[src/rtl/lap_stopwatch.sv]
`default_nettype none
// ============================================================================
//  Module   : lap_stopwatch
//  Purpose  : mm:ss stopwatch counted from a 1 Hz tick enable, with a lap
//             buffer of LAP_DEPTH entries that can be recalled after stopping.
//             Buttons are honoured only while stopwatch_mode_en is high;
//             counting carries on in the background regardless.
//  Ports    : clk                 rising-edge system clock
//             rst                 asynchronous active-low reset
//             tick                single-cycle 1 Hz count enable
//             stopwatch_mode_en   gates every button input
//             start_stop / lap / clear / recall   single-cycle button pulses
//             min_out / sec_out   registered display value
//             running / recall_mode               state indicators
//             recall_idx          lap entry being shown in RECALL
//             lap_count           number of laps stored
//             lap_ovf             sticky: lap requested with buffer full
//             rollover            one-cycle pulse on MIN_MAX:SEC_MAX -> 0:00
//  Options  : define LAP_DELTA_EN to store split deltas instead of absolute
//             lap timestamps.
//  Revision : 1.0  initial release
// ============================================================================
module lap_stopwatch #(
    parameter  int LAP_DEPTH  = 4,
    parameter  int CNT_W      = 6,
    parameter  int SEC_MAX    = 59,
    parameter  int MIN_MAX    = 59,
    parameter  int HOLD_TICKS = 3,
    localparam int LAP_W      = $clog2(LAP_DEPTH + 1)
) (
    input  logic             clk,
    input  logic             rst,
    input  logic             tick,
    input  logic             stopwatch_mode_en,
    input  logic             start_stop,
    input  logic             lap,
    input  logic             clear,
    input  logic             recall,
    output logic [CNT_W-1:0] min_out,
    output logic [CNT_W-1:0] sec_out,
    output logic             running,
    output logic             recall_mode,
    output logic [LAP_W-1:0] recall_idx,
    output logic [LAP_W-1:0] lap_count,
    output logic             lap_ovf,
    output logic             rollover
);

    localparam logic [1:0] S_IDLE   = 2'd0;
    localparam logic [1:0] S_RUN    = 2'd1;
    localparam logic [1:0] S_STOP   = 2'd2;
    localparam logic [1:0] S_RECALL = 2'd3;

    // A zero-tick hold still needs a one-bit counter to keep widths legal.
    localparam int HOLD_W = (HOLD_TICKS > 0) ? $clog2(HOLD_TICKS + 1) : 1;

    localparam logic [CNT_W-1:0]  C_SEC_MAX = CNT_W'(SEC_MAX);
    localparam logic [CNT_W-1:0]  C_MIN_MAX = CNT_W'(MIN_MAX);
    localparam logic [CNT_W-1:0]  C_ONE     = CNT_W'(1);
    localparam logic [LAP_W-1:0]  C_DEPTH   = LAP_W'(LAP_DEPTH);
    localparam logic [LAP_W-1:0]  C_LAP_ONE = LAP_W'(1);
    localparam logic [HOLD_W-1:0] C_HOLD    = HOLD_W'(HOLD_TICKS);
    localparam logic [HOLD_W-1:0] C_HOLD1   = HOLD_W'(1);

    logic [1:0]           state_q, state_d;
    logic [CNT_W-1:0]     min_q, min_d, sec_q, sec_d;
    logic [LAP_W-1:0]     lap_count_q, lap_count_d;
    logic [LAP_W-1:0]     recall_idx_q, recall_idx_d;
    logic                 lap_ovf_q, lap_ovf_d;
    logic                 rollover_q, rollover_d;
    logic [HOLD_W-1:0]    hold_q, hold_d;
    logic [2*CNT_W-1:0]   hold_val_q;
    logic [2*CNT_W-1:0]   disp_q, disp_d;
    logic [2*CNT_W-1:0]   lap_buf_q [LAP_DEPTH];

    logic                 w_clr, w_ss, w_lap, w_rc;
    logic                 w_count, w_do_clear, w_lap_ok, w_lap_full;
    logic [2*CNT_W-1:0]   w_entry;
    logic [2*CNT_W-1:0]   w_rec_val;

    // ------------------------------------------------------------------
    // Button qualification: gate by mode, then keep only the highest
    // priority press (clear > start_stop > lap > recall).
    // ------------------------------------------------------------------
    always_comb begin
        w_clr = stopwatch_mode_en & clear;
        w_ss  = stopwatch_mode_en & start_stop & ~clear;
        w_lap = stopwatch_mode_en & lap & ~clear & ~start_stop;
        w_rc  = stopwatch_mode_en & recall & ~clear & ~start_stop & ~lap;
    end

    assign w_count    = (state_q == S_RUN) & tick;
    assign w_do_clear = w_clr & ((state_q == S_IDLE) | (state_q == S_STOP));
    assign w_lap_ok   = w_lap & (state_q == S_RUN) & (lap_count_q != C_DEPTH);
    assign w_lap_full = w_lap & (state_q == S_RUN) & (lap_count_q == C_DEPTH);

    // ------------------------------------------------------------------
    // FSM: state register
    // ------------------------------------------------------------------
    always_ff @(posedge clk or negedge rst) begin
        if (!rst) state_q <= S_IDLE;
        else      state_q <= state_d;
    end

    // FSM: next state
    always_comb begin
        state_d = state_q;
        case (state_q)
            S_IDLE: begin
                if (w_ss) state_d = S_RUN;
            end
            S_RUN: begin
                if (w_ss) state_d = S_STOP;
            end
            S_STOP: begin
                if (w_clr)                              state_d = S_IDLE;
                else if (w_ss)                          state_d = S_RUN;
                else if (w_rc && lap_count_q != '0)     state_d = S_RECALL;
            end
            S_RECALL: begin
                if (w_ss) state_d = S_STOP;
            end
            default: state_d = S_IDLE;
        endcase
    end

    // FSM: outputs
    always_comb begin
        running     = (state_q == S_RUN);
        recall_mode = (state_q == S_RECALL);
    end

    // ------------------------------------------------------------------
    // Lap entry value: absolute time, or split delta from the last lap.
    // ------------------------------------------------------------------
`ifdef LAP_DELTA_EN
    localparam logic [CNT_W-1:0] C_SEC_MOD = CNT_W'(SEC_MAX + 1);
    localparam logic [CNT_W-1:0] C_MIN_MOD = CNT_W'(MIN_MAX + 1);

    logic [2*CNT_W-1:0] prev_q, prev_d;
    logic [CNT_W-1:0]   w_prev_min, w_prev_sec, w_dsec, w_dmin;
    logic               w_borrow, w_min_neg;

    // The true delta always fits in CNT_W bits, so modular arithmetic at
    // that width yields the exact result even when the modulus truncates.
    always_comb begin
        w_prev_min = prev_q[2*CNT_W-1:CNT_W];
        w_prev_sec = prev_q[CNT_W-1:0];
        w_borrow   = sec_q < w_prev_sec;
        w_dsec     = sec_q - w_prev_sec;
        if (w_borrow) w_dsec = w_dsec + C_SEC_MOD;
        w_min_neg  = (min_q < w_prev_min) || ((min_q == w_prev_min) && w_borrow);
        w_dmin     = min_q - w_prev_min - {{(CNT_W-1){1'b0}}, w_borrow};
        if (w_min_neg) w_dmin = w_dmin + C_MIN_MOD;
        w_entry    = {w_dmin, w_dsec};
    end

    always_comb begin
        prev_d = prev_q;
        if (w_do_clear)    prev_d = '0;
        else if (w_lap_ok) prev_d = {min_q, sec_q};
    end

    always_ff @(posedge clk or negedge rst) begin
        if (!rst) prev_q <= '0;
        else      prev_q <= prev_d;
    end
`else
    assign w_entry = {min_q, sec_q};
`endif

    // ------------------------------------------------------------------
    // Time, lap bookkeeping and hold counter next-state
    // ------------------------------------------------------------------
    always_comb begin
        min_d      = min_q;
        sec_d      = sec_q;
        rollover_d = 1'b0;
        if (w_do_clear) begin
            min_d = '0;
            sec_d = '0;
        end else if (w_count) begin
            if (sec_q == C_SEC_MAX) begin
                sec_d = '0;
                if (min_q == C_MIN_MAX) begin
                    min_d      = '0;
                    rollover_d = 1'b1;
                end else begin
                    min_d = min_q + C_ONE;
                end
            end else begin
                sec_d = sec_q + C_ONE;
            end
        end
    end

    always_comb begin
        lap_count_d  = lap_count_q;
        recall_idx_d = recall_idx_q;
        lap_ovf_d    = lap_ovf_q;
        if (w_do_clear) begin
            lap_count_d  = '0;
            recall_idx_d = '0;
            lap_ovf_d    = 1'b0;
        end else begin
            if (w_lap_ok)   lap_count_d = lap_count_q + C_LAP_ONE;
            if (w_lap_full) lap_ovf_d   = 1'b1;
            if (state_q == S_STOP && w_rc && lap_count_q != '0)
                recall_idx_d = '0;
            else if (state_q == S_RECALL && w_rc)
                recall_idx_d = (recall_idx_q + C_LAP_ONE == lap_count_q) ?
                               '0 : recall_idx_q + C_LAP_ONE;
        end
    end

    // The hold only lives in RUN; a fresh lap reloads it even on a tick.
    always_comb begin
        hold_d = hold_q;
        if (state_d != S_RUN)           hold_d = '0;
        else if (w_lap_ok)              hold_d = C_HOLD;
        else if (tick && hold_q != '0)  hold_d = hold_q - C_HOLD1;
    end

    // ------------------------------------------------------------------
    // Display source, sampled from current state so it lags by one cycle
    // ------------------------------------------------------------------
    always_comb begin
        w_rec_val = '0;
        for (int i = 0; i < LAP_DEPTH; i++) begin
            if (LAP_W'(i) == recall_idx_q) w_rec_val = lap_buf_q[i];
        end
    end

    always_comb begin
        if (state_q == S_RECALL)                  disp_d = w_rec_val;
        else if (state_q == S_RUN && hold_q != '0) disp_d = hold_val_q;
        else                                      disp_d = {min_q, sec_q};
    end

    // ------------------------------------------------------------------
    // Registers
    // ------------------------------------------------------------------
    always_ff @(posedge clk or negedge rst) begin
        if (!rst) begin
            min_q        <= '0;
            sec_q        <= '0;
            lap_count_q  <= '0;
            recall_idx_q <= '0;
            lap_ovf_q    <= 1'b0;
            rollover_q   <= 1'b0;
            hold_q       <= '0;
            hold_val_q   <= '0;
            disp_q       <= '0;
        end else begin
            min_q        <= min_d;
            sec_q        <= sec_d;
            lap_count_q  <= lap_count_d;
            recall_idx_q <= recall_idx_d;
            lap_ovf_q    <= lap_ovf_d;
            rollover_q   <= rollover_d;
            hold_q       <= hold_d;
            disp_q       <= disp_d;
            if (w_lap_ok) hold_val_q <= w_entry;
        end
    end

    always_ff @(posedge clk or negedge rst) begin
        if (!rst) begin
            for (int i = 0; i < LAP_DEPTH; i++) lap_buf_q[i] <= '0;
        end else if (w_lap_ok) begin
            for (int i = 0; i < LAP_DEPTH; i++) begin
                if (LAP_W'(i) == lap_count_q) lap_buf_q[i] <= w_entry;
            end
        end
    end

    assign min_out    = disp_q[2*CNT_W-1:CNT_W];
    assign sec_out    = disp_q[CNT_W-1:0];
    assign recall_idx = recall_idx_q;
    assign lap_count  = lap_count_q;
    assign lap_ovf    = lap_ovf_q;
    assign rollover   = rollover_q;

endmodule
`default_nettype wire
[config.mk]
export PLATFORM = ihp-sg13g2
export DESIGN_NAME = lap_stopwatch
export DESIGN_NICKNAME = d
export VERILOG_FILES = /design/src/rtl/lap_stopwatch.sv
export SDC_FILE = /design/constraint.sdc
export NUM_CORES = 1
export LEC_CHECK = 0
export BUFFER_PORTS_ARGS = -buffer_cell sg13g2_buf_1
export CAP_MARGIN = 5
export CORE_MARGIN = 20
export CORE_UTILIZATION = 31
export DETAILED_ROUTE_END_ITERATION = 10
export HOLD_SLACK_MARGIN = 0.1
export MAX_ROUTING_LAYER = Metal4
export SLEW_MARGIN = 25
export SYNTH_ARGS = -nofsm -noshare
export SYNTH_HDL_FRONTEND = slang
export SYNTH_SLANG_ARGS = --single-unit
[constraint.sdc]
create_clock -name clk -period 2.73 [get_ports clk]
set_clock_uncertainty 0.15 [all_clocks]
set_input_delay 0.4095 -clock clk [delete_from_list [all_inputs] [get_ports clk]]
set_output_delay 0.4095 -clock clk [all_outputs]
set_load 0.02 [all_outputs]
======== Word level (Yosys, flattened, before mapping) ========
Index checks and enable logic that the tools add are counted.
Widths: inputs -> output; s select.
storage, ports and cells
  flip-flop bits (word level) ............. 96
  input bits .............................. 8
  output and inout bits ................... 22
  word-level logic and storage cells ...... 110
cells by class
  add/subtract/negate cells ............... 5
  equality and inequality tests ........... 15
  mux-type cells .......................... 34
  bitwise operators ....................... 19
  reduce and logical (&&, ||, !) cells .... 23
operator list
  kind                 count
  $mux 12              6
  $mux 6               7
  $mux 3               6
  $mux 2               8
  $and 1x1->1          15
  $add 6x1->6 const B  2
  $eq 2x3->1 const A   4
  $eq 6x6->1 const B   2
  $reduce_and 2->1     5
  $reduce_bool 2->1    5
  $reduce_bool 3->1    3
  $add 3x1->3 const B  2
  $eq 1x3->1 const A   2
  $logic_and 1x1->1    6
  $logic_not 3->1      2
  $mux 1               6
  $pmux 2 s3           1
  $eq 2x2->1 const B   2
  $eq 3x3->1           1
  $eq 3x3->1 const B   1
  $ne 3x3->1 const B   1
  $not 1->1            3
  $eq 2x1->1 const B   1
  $logic_not 2->1      1
  4 further kinds      4

======== Longest topological paths before layout ========
Gate-level depths: netlist of run 1.
  depth in word-level cells ............... 11
  gate-level depth with buffers ........... 10
  mapped depth without buffers ............ 6

======== Worst setup path before layout of run 1 ========
OpenSTA, ideal clock, no wires.
  kind .................................... input to register
  from .................................... input port stopwatch_mode_en
  to ...................................... register lap_buf_q[37] (netlist name)
  library setup time ...................... 0.123 ns
  arrival time ............................ 1.287 ns
  required time ........................... 2.457 ns
  setup slack ............................. 1.170 ns
  cell stages on the path ................. 6
  cells stage by stage .................... nor2b_1 > and4_1 > buf_2 > and2_1 > buf_2 > mux2_2
between the ends
  cells in the longest elaborated chain, start to end .. 6
ends and longest elaborated chain
  what                             RTL line  text
  from (decl)                      34        input logic stopwatch_mode_en,
  $and 1x1->1 (3 in series)        88        w_lap = stopwatch_mode_en & lap & ~clear & ~start_stop;
  $and 1x1->1 (2 in series)        94        assign w_lap_ok = w_lap & (state_q == S_RUN) & (lap_count_q != C_DEPTH);
  $reduce_and 2->1 (no line)       n/a
  to (signal, indexed assignment)  272       if (LAP_W'(i) == lap_count_q) lap_buf_q[i] <= w_entry;
  to (decl)                        74        logic [2*CNT_W-1:0] lap_buf_q [LAP_DEPTH];
No other way between the ends.
A chain may end at the register's enable or synchronous reset.

======== Worst setup path in the final report of run 1 ========
  from .................................... register state_q[0]
  to ...................................... register disp_q[11]
between the ends
  cells in the longest elaborated chain, start to end .. 4
  elaborated cells between the ends (all ways) .. 5
  those cells by class .................... 2 x eq/ne; 2 x mux; 1 x reduce/logical
ends and longest elaborated chain
  what                    RTL line  text
  from (decl)             65        logic [1:0] state_q, state_d;
  from (signal assigned)  102       else state_q <= state_d;
  $eq 2x1->1              236       else if (state_q == S_RUN && hold_q != '0) disp_d = hold_val_q;
  $logic_and 1x1->1       236
  $mux 12                 236
  $mux 12 (*)             235       if (state_q == S_RECALL) disp_d = w_rec_val;
  via disp_d[11]          73        logic [2*CNT_W-1:0] disp_q, disp_d;
  to (signal assigned)    262       disp_q <= disp_d;
  to (decl)               73
The timed path passes the listed nets; every way through them passes the cells marked *.

==> results of run 1 <==
[report_power, final]
| part | internal [mW] | switching (mW) |
|---|---|---|
| registers | 2.06 | 0.0587 |
| logic | 0.174 | 0.226 |
| clock network | 0.876 | 0.408 |
| total | 3.11 | 0.692 |
[path summary, 6_finish.rpt]
path / from / endpoint / slack [ns]
setup reg to reg: state_q[0]$_DFF_PN0_ / disp_q[11]$_DFF_PN0_ / 0.96
hold reg to reg: lap_ovf$_DFFE_PN0P_ / lap_ovf$_DFFE_PN0P_ / 0.13
max in group asynchronous: rst / lap_buf_q[39]$_DFFE_PN0P_ / 1.44
hold / removal: lap_ovf$_DFFE_PN0P_ / lap_ovf$_DFFE_PN0P_ / 0.13
min in group asynchronous: rst / lap_buf_q[9]$_DFFE_PN0P_ / 0.24
setup / recovery: state_q[0]$_DFF_PN0_ / disp_q[11]$_DFF_PN0_ / 0.96
[registers in the layout (all words and copies together) (netlist names), 2 cells and up]
signal / cells
min_q: 6
hold_q: 2
state_q: 2
sec_q: 6
lap_count: 3
lap_buf_q: 48
disp_q: 12
recall_idx: 3
hold_val_q: 12
[per-stage QoR]
step           hold slack (ns)  std cells  cell area, um2
6_report                 0.132        448            9140
5_1_grt                  0.149        448            9140
4_1_cts                  0.134        448            9140
3_5_place_dp             0.127        431            8390
3_3_place_gp             0.122        431            8390
2_1_floorplan            0.112        387            8190
[layout by cell type, fill, tap and decap left out, drive strengths merged]
cell type	instances
or2	2
nand3b	3
o21ai	32
nor2b	6
nor2	17
a221oi	1
xnor2	6
nand4	7
a22oi	13
buf	89
inv	28
or4	1
nand2	33
nand3	6
and4	2
mux4	12
nor3	8
nor4	3
a21oi	18
nand2b	7
mux2	53
dfrbpq	96
and2	5
[area by class of cell]
cell class / count / area, um2
timing repair buffer: 72 / 524
multi-input combinational: 235 / 3010
inverter: 28 / 152
sequential: 96 / 4700
clock buffer: 17 / 749
fill: 1598 / 16600
[cells by family after synthesis]
group	count (synthesis)	synth area share [%]
AND/OR/NAND/NOR	100	10.7
flip-flops	96	57.4
multiplexers	65	17.5
AO/OA/AOI/OAI	64	7.43
buffers and inverters	56	5.91
XOR/XNOR	6	1.06
[metal layers]
layer | GRT usage [%] | routed length (um) | vias to the layer above | share of wire, %
Metal2 | 12.2 | 7890 | 1457 | 56
Metal1 | - | - | 1571 | -
Metal4 | 0.0858 | 243 | 0 | 1.7
Metal3 | 7.31 | 6060 | 48 | 43
Metal5 | - | 0 | - | 0
[tightest hold or removal path, stage by stage, from the launching register on]
cell and delay, ns:
dfrbpq_1 0.18, a21oi_1 0.04, nor2_1 0.03
==> run_results.csv, run 1 <==
group,metric,value,unit
timing,rsz0062_at_grt,"false",
critical_path,max_stage_delay,0.38,ns
clock_network,cts_buffer_depth,2,
status,violations,"fanout limit",
timing,hold_viol_final,0,
place,port_buffers,29,
logic_synthesis,synth_top_area_share,57.4,%
status,run_status,"finished with violations",
global_routing,gr-total-overflow,0,
job,maxCapViolations,0,
critical_path,path_cells,"buf_1 -> nand2_1 -> nor2_1 -> buf_1 -> a22oi_1 -> inv_1",
logic_synthesis,synth_area_per_cell,21.2,um2
power_and_ir_drop,p_leak,1090,nW
logic_synthesis,synth_common_cells,"dfrbpq_1, mux2_1, nand2_1",
logic_synthesis,synth.net_count,395,
clock_network,cts_setup_buffers,0,
critical_path,cp_data_arrival_time,1.79,ns
die,die_area,41000,um2
drt,avgRoutedWirePerCell,31.7,um
logic_synthesis,syn_area,8190,um2
place,preCtsSetupSlack,0.742,ns
timing,max_slew_margin,81.4,%
layout,final_layout_size_suffix_gt1_share,6.03,%
clock_network,clk_pin_slew,0.03,ns
clock_network,cts_made_buffers,17,
worst_hold_path,holdCritPathClass,"flip-flop to flip-flop",
critical_path,start_kind,"flip-flop",
worst_hold_path,hold-path-cell-count,2,
critical_path,worst-path-buf-inv,3,
critical_path,r2r_cells,6,
logic_synthesis,synth_seq_cells,96,
logic_synthesis,yosysWarnings,1,
clock_network,cts_resized,0,
global_routing,grtUsageTotal,6.61,%
clock_network,cts.sinks,96,
die,io_pins,30,
drt,num_vias,3076,
drt,drtIter0Drc,108,
global_routing,grt_pass1_vias,3244,
timing,slew_viol_final,0,
power_and_ir_drop,powerDensity,416,nW/um2
critical_path,cp_common_cell,"buf_1",
drt,viasPerCell,6.87,
global_routing,grt_max_degree,17,
timing,worst_slack,0.964,ns
clock_network,clk-insertion-delay-late,0.30,ns
clock_network,cts_tree,"done",
logic_synthesis,yosys_most_used_dff,"dfrbpq_1",
critical_path,worst_path_max_delay_cell,"nor2_1",
logic_synthesis,yosysTopAreaCell,"dfrbpq_1",
die,fp.coreArea,25800,um2
global_routing,grt_first_pass_wirelength,22300,um
drt,drc,0,
critical_path,cp-end-kind,"flip-flop",
place,gp_congestion,0.585,
drt,drt-total-wl,14200,um
timing,tns,0,ns
clock_network,ctsHoldBuffers,0,
timing,worst-slew-pin-transition,0.467,ns
logic_synthesis,ys_types,30,
critical_path,critPathMaxFanout,8,
critical_path,path_delay_family,"simple AND/OR/NAND/NOR gates",
die,die_h,203,um
global_routing,antenna_found_initial,0,
logic_synthesis,ys_seq_area_share,57.4,%
timing,fmax,0.566,GHz
critical_path,critPathKind,"flip-flop to flip-flop",
power_and_ir_drop,power,3.80,mW
timing,drv_fanout,1,
timing,finalCritPeriodShare,64.7,%
die,taps,0,
layout,nNetsFinal,458,
clock_network,htree_levels,4,
timing,setup_viol,0,
clock_network,cts-root-buf,"buf_8",
logic_synthesis,yosysMostFrequentCell,"dfrbpq_1",
logic_synthesis,syn_inst,387,
die,placementRows,42,
die,die_w,203,um
critical_path,cp.required,2.75,ns
timing,post-route-min-period,1.77,ns
power_and_ir_drop,irDropWorstVdd,2.51,mV
drt,ant_nets,0,
die,initial_core_util,31.8,%
critical_path,path_depth,6,
drt,first_pass_iters,4,
layout,syn2layout_area_growth,11.5,%
logic_synthesis,synthTopCellsByArea,"dfrbpq_1, mux2_1, mux4_1",
layout,antenna_cells,0,
layout,final_core_util,35.5,%
place,hpwl,10600,um
(Power assumes the default switching activity.)
==> run 2: changes to the inputs <==
--- a/config.mk
+++ b/config.mk
@@ -5,6 +5,7 @@
 export SDC_FILE = /design/constraint.sdc
 export NUM_CORES = 1
 export LEC_CHECK = 0
+export ABC_AREA = 1
 export BUFFER_PORTS_ARGS = -buffer_cell sg13g2_buf_1
 export CAP_MARGIN = 5
 export CORE_MARGIN = 20
==> constraint.sdc (replaced) <==
create_clock -name clk -period 1.6 [get_ports clk]
set_clock_uncertainty 0.15 [all_clocks]
set_input_delay 0.24 -clock clk [delete_from_list [all_inputs] [get_ports clk]]
set_output_delay 0.24 -clock clk [all_outputs]
set_load 0.02 [all_outputs]
==> run_results.csv, run 2 <==
group,metric,value,unit
status,run_status,"finished with violations",
status,violations,"fanout limit",
layout,final_layout_size_suffix_gt1_share,7.59,%
clock_network,cts_buffer_depth,2,
die,placementRows,43,
clock_network,cts_resized,0,
timing,finalCritPeriodShare,89.4,%
clock_network,cts_made_buffers,17,
logic_synthesis,yosysWarnings,1,
timing,setup_viol,0,
timing,drv_fanout,1,
drt,first_pass_iters,4,
timing,tns,0,ns
clock_network,clk-insertion-delay-late,0.30,ns
place,port_buffers,29,
layout,largest_register_ffs,48,
die,fp.coreArea,26800,um2
layout,antenna_cells,0,
drt,drt-total-wl,15300,um
logic_synthesis,ys_types,28,
critical_path,start_kind,"flip-flop",
drt,ant_nets,0,
clock_network,cts.sinks,96,
layout,final_core_util,35.4,%
clock_network,clk_pin_slew,0.03,ns
job,maxCapViolations,0,
critical_path,worst-path-buf-inv,2,
layout,final_cell_mix,"nand2_1, dfrbpq_1, buf_1",
layout,largest-register,"lap_buf_q",
critical_path,cp_data_arrival_time,1.44,ns
timing,post-route-min-period,1.43,ns
drt,top_layer,"Metal4",
timing,fmax,0.699,GHz
timing,max_slew_margin,89.6,%
power_and_ir_drop,irDropWorstVdd,10.7,mV
die,die_h,205,um
global_routing,grtUsageTotal,7.02,%
critical_path,critPathKind,"flip-flop to flip-flop",
timing,worst-slew-pin-transition,0.260,ns
place,hpwl,12100,um
critical_path,cp-end-kind,"flip-flop",
die,die_w,205,um
die,io_pins,30,
power_and_ir_drop,power,7.32,mW
drt,drc,0,
worst_hold_path,holdCritPathClass,"input port to flip-flop",
logic_synthesis,synth_seq_cells,96,
layout,syn2layout_area_growth,12.0,%
drt,avgRoutedWirePerCell,25.2,um
layout,reg_top3,"lap_buf_q x48, disp_q x12, hold_val_q x12",
drt,wl_metal4,598,um
layout,fillers,1731,
clock_network,htree_levels,4,
logic_synthesis,yosysMostFrequentCell,"nand2_1",
timing,rsz0062_at_grt,"false",
critical_path,max_stage_delay,0.26,ns
timing,hold_viol_final,0,
logic_synthesis,synth.net_count,534,
layout,layout_commonest_cell,"nand2_1",
logic_synthesis,yosys_most_used_dff,"dfrbpq_1",
power_and_ir_drop,p_leak,1130,nW
clock_network,cts_tree,"done",
clock_network,cts-root-buf,"buf_8",
logic_synthesis,synthTopCellsByArea,"dfrbpq_1, nand2_1, o21ai_1",
drt,viasPerCell,6.21,
die,taps,0,
logic_synthesis,synth_area_per_cell,16.1,um2
global_routing,grt_max_degree,17,
power_and_ir_drop,powerDensity,770,nW/um2
die,die_area,42200,um2
critical_path,worst_path_max_delay_cell,"and3_1",
critical_path,path_cells,"inv_4 -> nor2_2 -> and3_1 -> nand2b_1 -> buf_1 -> o21ai_1",
critical_path,cp.required,1.61,ns
place,gp_congestion,0.586,
critical_path,path_delay_family,"simple AND/OR/NAND/NOR gates",
critical_path,critPathMaxFanout,8,
drt,num_vias,3766,
drt,dr_wl_metal3,6700,um
layout,nNetsFinal,616,
logic_synthesis,synth_top_area_share,55.4,%
logic_synthesis,synth_common_cells,"nand2_1, dfrbpq_1, o21ai_1",
global_routing,grt_first_pass_wirelength,24200,um
die,initial_core_util,31.6,%
global_routing,grt_pass1_vias,3730,
logic_synthesis,yosysTopAreaCell,"dfrbpq_1",
global_routing,gr-total-overflow,0,
drt,wl_metal2,7950,um
logic_synthesis,syn_area,8480,um2
logic_synthesis,syn_inst,526,
logic_synthesis,ys_seq_area_share,55.4,%
drt,drtIter0Drc,233,
timing,slew_viol_final,0,
global_routing,antenna_found_initial,0,
[run 2: cell types whose count changed in the layout (fill, tap and decap cells not counted), moves of 7 or more]
cell,delta
nand2_1,+129
mux2_1,-47
o21ai_1,+34
nand3_1,+18
nor3_1,+18
a21oi_1,+15
a22oi_1,-13
mux4_1,-12
nor2b_1,+11
buf_1,+10
nor2_1,-7
[run 2: cell families after synthesis]
group / count (synthesis) / share of synthesized area (%)
DFF: 96 / 55.4
xor gates and xnor gates: 8 / 1.37
buffers and inverters: 63 / 7.81
and+or+nand+nor: 258 / 24.4
AOI/OAI and AO/OA: 101 / 10.9
[run 2: final timing paths]
kind | from | endpoint | slack, ns | cells after the start
worst max-delay path | state_q[0]$_DFF_PN0_ | lap_buf_q[43]$_DFFE_PN0P_ | 0.17 | 6
worst min-delay path | start_stop | state_q[0]$_DFF_PN0_ | 0.14 | 5
worst max register to register | state_q[0]$_DFF_PN0_ | lap_buf_q[43]$_DFFE_PN0P_ | 0.17 | 6
worst min register to register | hold_val_q[5]$_DFFE_PN0P_ | hold_val_q[5]$_DFFE_PN0P_ | 0.14 | 2
max in group asynchronous | rst | lap_buf_q[6]$_DFFE_PN0P_ | 0.75 | 3
min in group asynchronous | rst | sec_q[0]$_DFFE_PN0P_ | 0.31 | 2
[run 2: area by class of cell]
class | instances | area (um2) | share of cell area, %
clock buffer | 17 | 749 | 7.88
sequential | 96 | 4700 | 49.5
timing repair buffer | 89 | 693 | 7.29
multi-input combinational | 367 | 3120 | 32.8
inverter | 37 | 241 | 2.54
[run 2: routing by layer]
layer | vias to the layer above | global-route usage [%]
Metal2 | 1728 | 12.8
Metal5 | - | -
Metal1 | 1954 | -
Metal3 | 84 | 7.94
Metal4 | 0 | 0
[run 2: worst reg2reg max path: stages (launching register included)]
cell	delay, ns
dfrbpq_1	0.24
inv_4	0.05
nor2_2	0.08
and3_1	0.26
nand2b_1	0.22
buf_1	0.18
o21ai_1	0.11
[run 2: metrics by stage]
step	instance area [um2]	setup WS, ns	cells	hold WS, ns
2_1_floorplan	8480	0.368	526	0.116
3_3_place_gp	8740	0.127	588	0.125
3_5_place_dp	8740	0.0570	588	0.130
5_1_grt	9500	0.0303	606	0.135
6_report	9500	0.169	606	0.135
4_1_cts	9500	0.139	606	0.107
[run 2: power by group]
| part | total [mW] | internal (mW) | switching (mW) |
|---|---|---|---|
| Clock | 2.18 | 1.50 | 0.681 |
| Combinational | 1.06 | 0.365 | 0.699 |
| Sequential | 4.08 | 3.89 | 0.191 |
[run 2: repair_timing]
item	CTS	global route
hold buffers	1	0
setup buffers	0	0
endpoints found under the hold margin	3	0
setup endpoints to repair	0	0
==> run 3: changes to the inputs <==
--- a/config.mk
+++ b/config.mk
@@ -13,6 +13,7 @@
 export DETAILED_ROUTE_END_ITERATION = 10
 export HOLD_SLACK_MARGIN = 0.1
 export MAX_ROUTING_LAYER = Metal4
+export PLACE_DENSITY = 0.58
 export SLEW_MARGIN = 25
 export SYNTH_ARGS = -nofsm -noshare
 export SYNTH_HDL_FRONTEND = slang
==> run_results.csv, run 3 (synthesized netlist as in run 2, its figures left out) <==
group,metric,value,unit
status,run_status,"finished with violations",
status,violations,"fanout limit",
layout,design_area,9580,um2
global_routing,grt_pass1_vias,3799,
die,initial_core_util,31.6,%
critical_path,worst-path-buf-inv,3,
global_routing,grt_busiest_layer,"Metal2",
global_routing,grt_use_metal2,13.2,%
drt,num_vias,3731,
place,hpwl,12200,um
global_routing,antenna_found_initial,0,
critical_path,max_stage_delay,0.24,ns
critical_path,critPathKind,"flip-flop to flip-flop",
global_routing,gr-total-overflow,0,
timing,post-route-min-period,1.44,ns
layout,final_cells,605,
critical_path,cp_data_arrival_time,1.44,ns
timing,finalCritPeriodShare,89.9,%
drt,avgRoutedWirePerCell,26.6,um
clock_network,cts_made_buffers,17,
clock_network,cts.sinks,96,
die,placementRows,43,
place,port_buffers,29,
global_routing,grt_use_metal4,0,%
critical_path,worst_path_max_delay_cell,"dfrbpq_1",
timing,fmax,0.695,GHz
place,dp_cells,587,
drt,drt-total-wl,16100,um
critical_path,cp-end-kind,"flip-flop",
drt,drc,0,
power_and_ir_drop,power,7.38,mW
power_and_ir_drop,powerDensity,770,nW/um2
layout,layout_commonest_cell,"nand2_1",
die,io_pins,30,
timing,tns,0,ns
clock_network,cts-root-buf,"buf_8",
layout,largest-register,"lap_buf_q",
critical_path,path_delay_family,"simple AND/OR/NAND/NOR gates",
die,taps,0,
drt,first_pass_iters,4,
critical_path,start_kind,"flip-flop",
critical_path,cp_common_cell,"buf_1",
drt,drtIter0Drc,151,
critical_path,cp.required,1.60,ns
place,preCtsSetupSlack,0.101,ns
global_routing,use_metal3,8.33,%
timing,worst-slew-pin-transition,0.440,ns
layout,largest_register_ffs,48,
worst_hold_path,holdCritPathClass,"input port to flip-flop",
layout,final_layout_size_suffix_gt1_share,9.42,%
critical_path,path_depth,7,
timing,worst_slack,0.161,ns
power_and_ir_drop,p_leak,1130,nW
layout,final_cell_mix,"nand2_1, dfrbpq_1, buf_1",
global_routing,grtUsageTotal,7.27,%
job,maxCapViolations,0,
critical_path,path_cells,"inv_4 -> nor2_2 -> and3_1 -> buf_1 -> nand2_2 -> buf_1 -> o21ai_1",
clock_network,cts_resized,0,
clock_network,cts_buffer_depth,2,
drt,viasPerCell,6.17,
timing,drv_fanout,1,
clock_network,clk_pin_slew,0.03,ns
layout,reg_top3,"lap_buf_q x48, disp_q x12, hold_val_q x12",
global_routing,grt_first_pass_wirelength,25000,um
die,die_w,205,um
critical_path,critPathMaxFanout,8,
layout,nNetsFinal,615,
worst_hold_path,hold-path-cell-count,4,
layout,syn2layout_area_growth,12.9,%
die,die_h,205,um
timing,max_slew_margin,82.4,%
global_routing,grt_max_degree,17,
critical_path,r2r_cells,7,
timing,setup_viol,0,
layout,antenna_cells,0,
clock_network,cts_tree,"done",
place,placed_cell_area,8810,um2
timing,rsz0062_at_grt,"false",
die,die_area,42200,um2
die,fp.coreArea,26800,um2
drt,ant_nets,0,
place,gp_congestion,0.583,
timing,slew_viol_final,0,
clock_network,htree_levels,4,
layout,final_core_util,35.7,%
timing,hold_viol_final,0,
power_and_ir_drop,irDropWorstVdd,8.17,mV
timing,hold_ws,0.121,ns
clock_network,clk-insertion-delay-late,0.29,ns
-- run 3: cell types whose count changed in the layout (fill, tap and decap cells not counted) --
| cell | previous run | this run |
|---|---|---|
| buf_1 | 81 | 69 |
| buf_2 | 4 | 10 |
| buf_4 | 2 | 3 |
| buf_8 | 2 | 6 |
-- run 3: final cells by class --
class                           instances  area [um2]
Multi-Input combinational cell        367        3120
Timing Repair Buffer                   88         769
Sequential cell                        96        4700
Fill cell                            1711       17300
Clock buffer                           17         749
Inverter                               37         241
-- run 3: power by group --
group	switching [mW]	internal, mW
Combinational	0.721	0.400
Clock	0.690	1.49
Sequential	0.187	3.89
-- run 3: repair_timing --
action / in CTS / in global routing
hold buffers: 1 / 0
setup buffers: 0 / 0
hold endpoints to repair: 2 / 0
-- run 3: worst paths after layout --
kind,slack (ns),to,from
max reg2reg,0.16,lap_buf_q[12]$_DFFE_PN0P_,state_q[0]$_DFF_PN0_
max in group asynchronous,0.59,lap_buf_q[43]$_DFFE_PN0P_,rst
min in group asynchronous,0.24,lap_buf_q[39]$_DFFE_PN0P_,rst
max,0.16,lap_buf_q[12]$_DFFE_PN0P_,state_q[0]$_DFF_PN0_
min reg2reg,0.14,lap_buf_q[15]$_DFFE_PN0P_,lap_buf_q[15]$_DFFE_PN0P_
min,0.12,lap_ovf$_DFFE_PN0P_,lap
-- run 3: worst min-delay path, delay by kind of cell --
| kind | cells | cell delay [ns] |
|---|---|---|
| simple gates | 2 | 0.18 |
| buf+inv | 1 | 0.06 |
| compound gates | 1 | 0.05 |
-- run 3: routing by layer --
| layer | routed length, um | vias to the layer above |
|---|---|---|
| Metal2 | 8720 | 1749 |
| Metal3 | 7220 | 31 |
| Metal1 | - | 1951 |
| Metal5 | 0 | - |
| Metal4 | 142 | 0 |
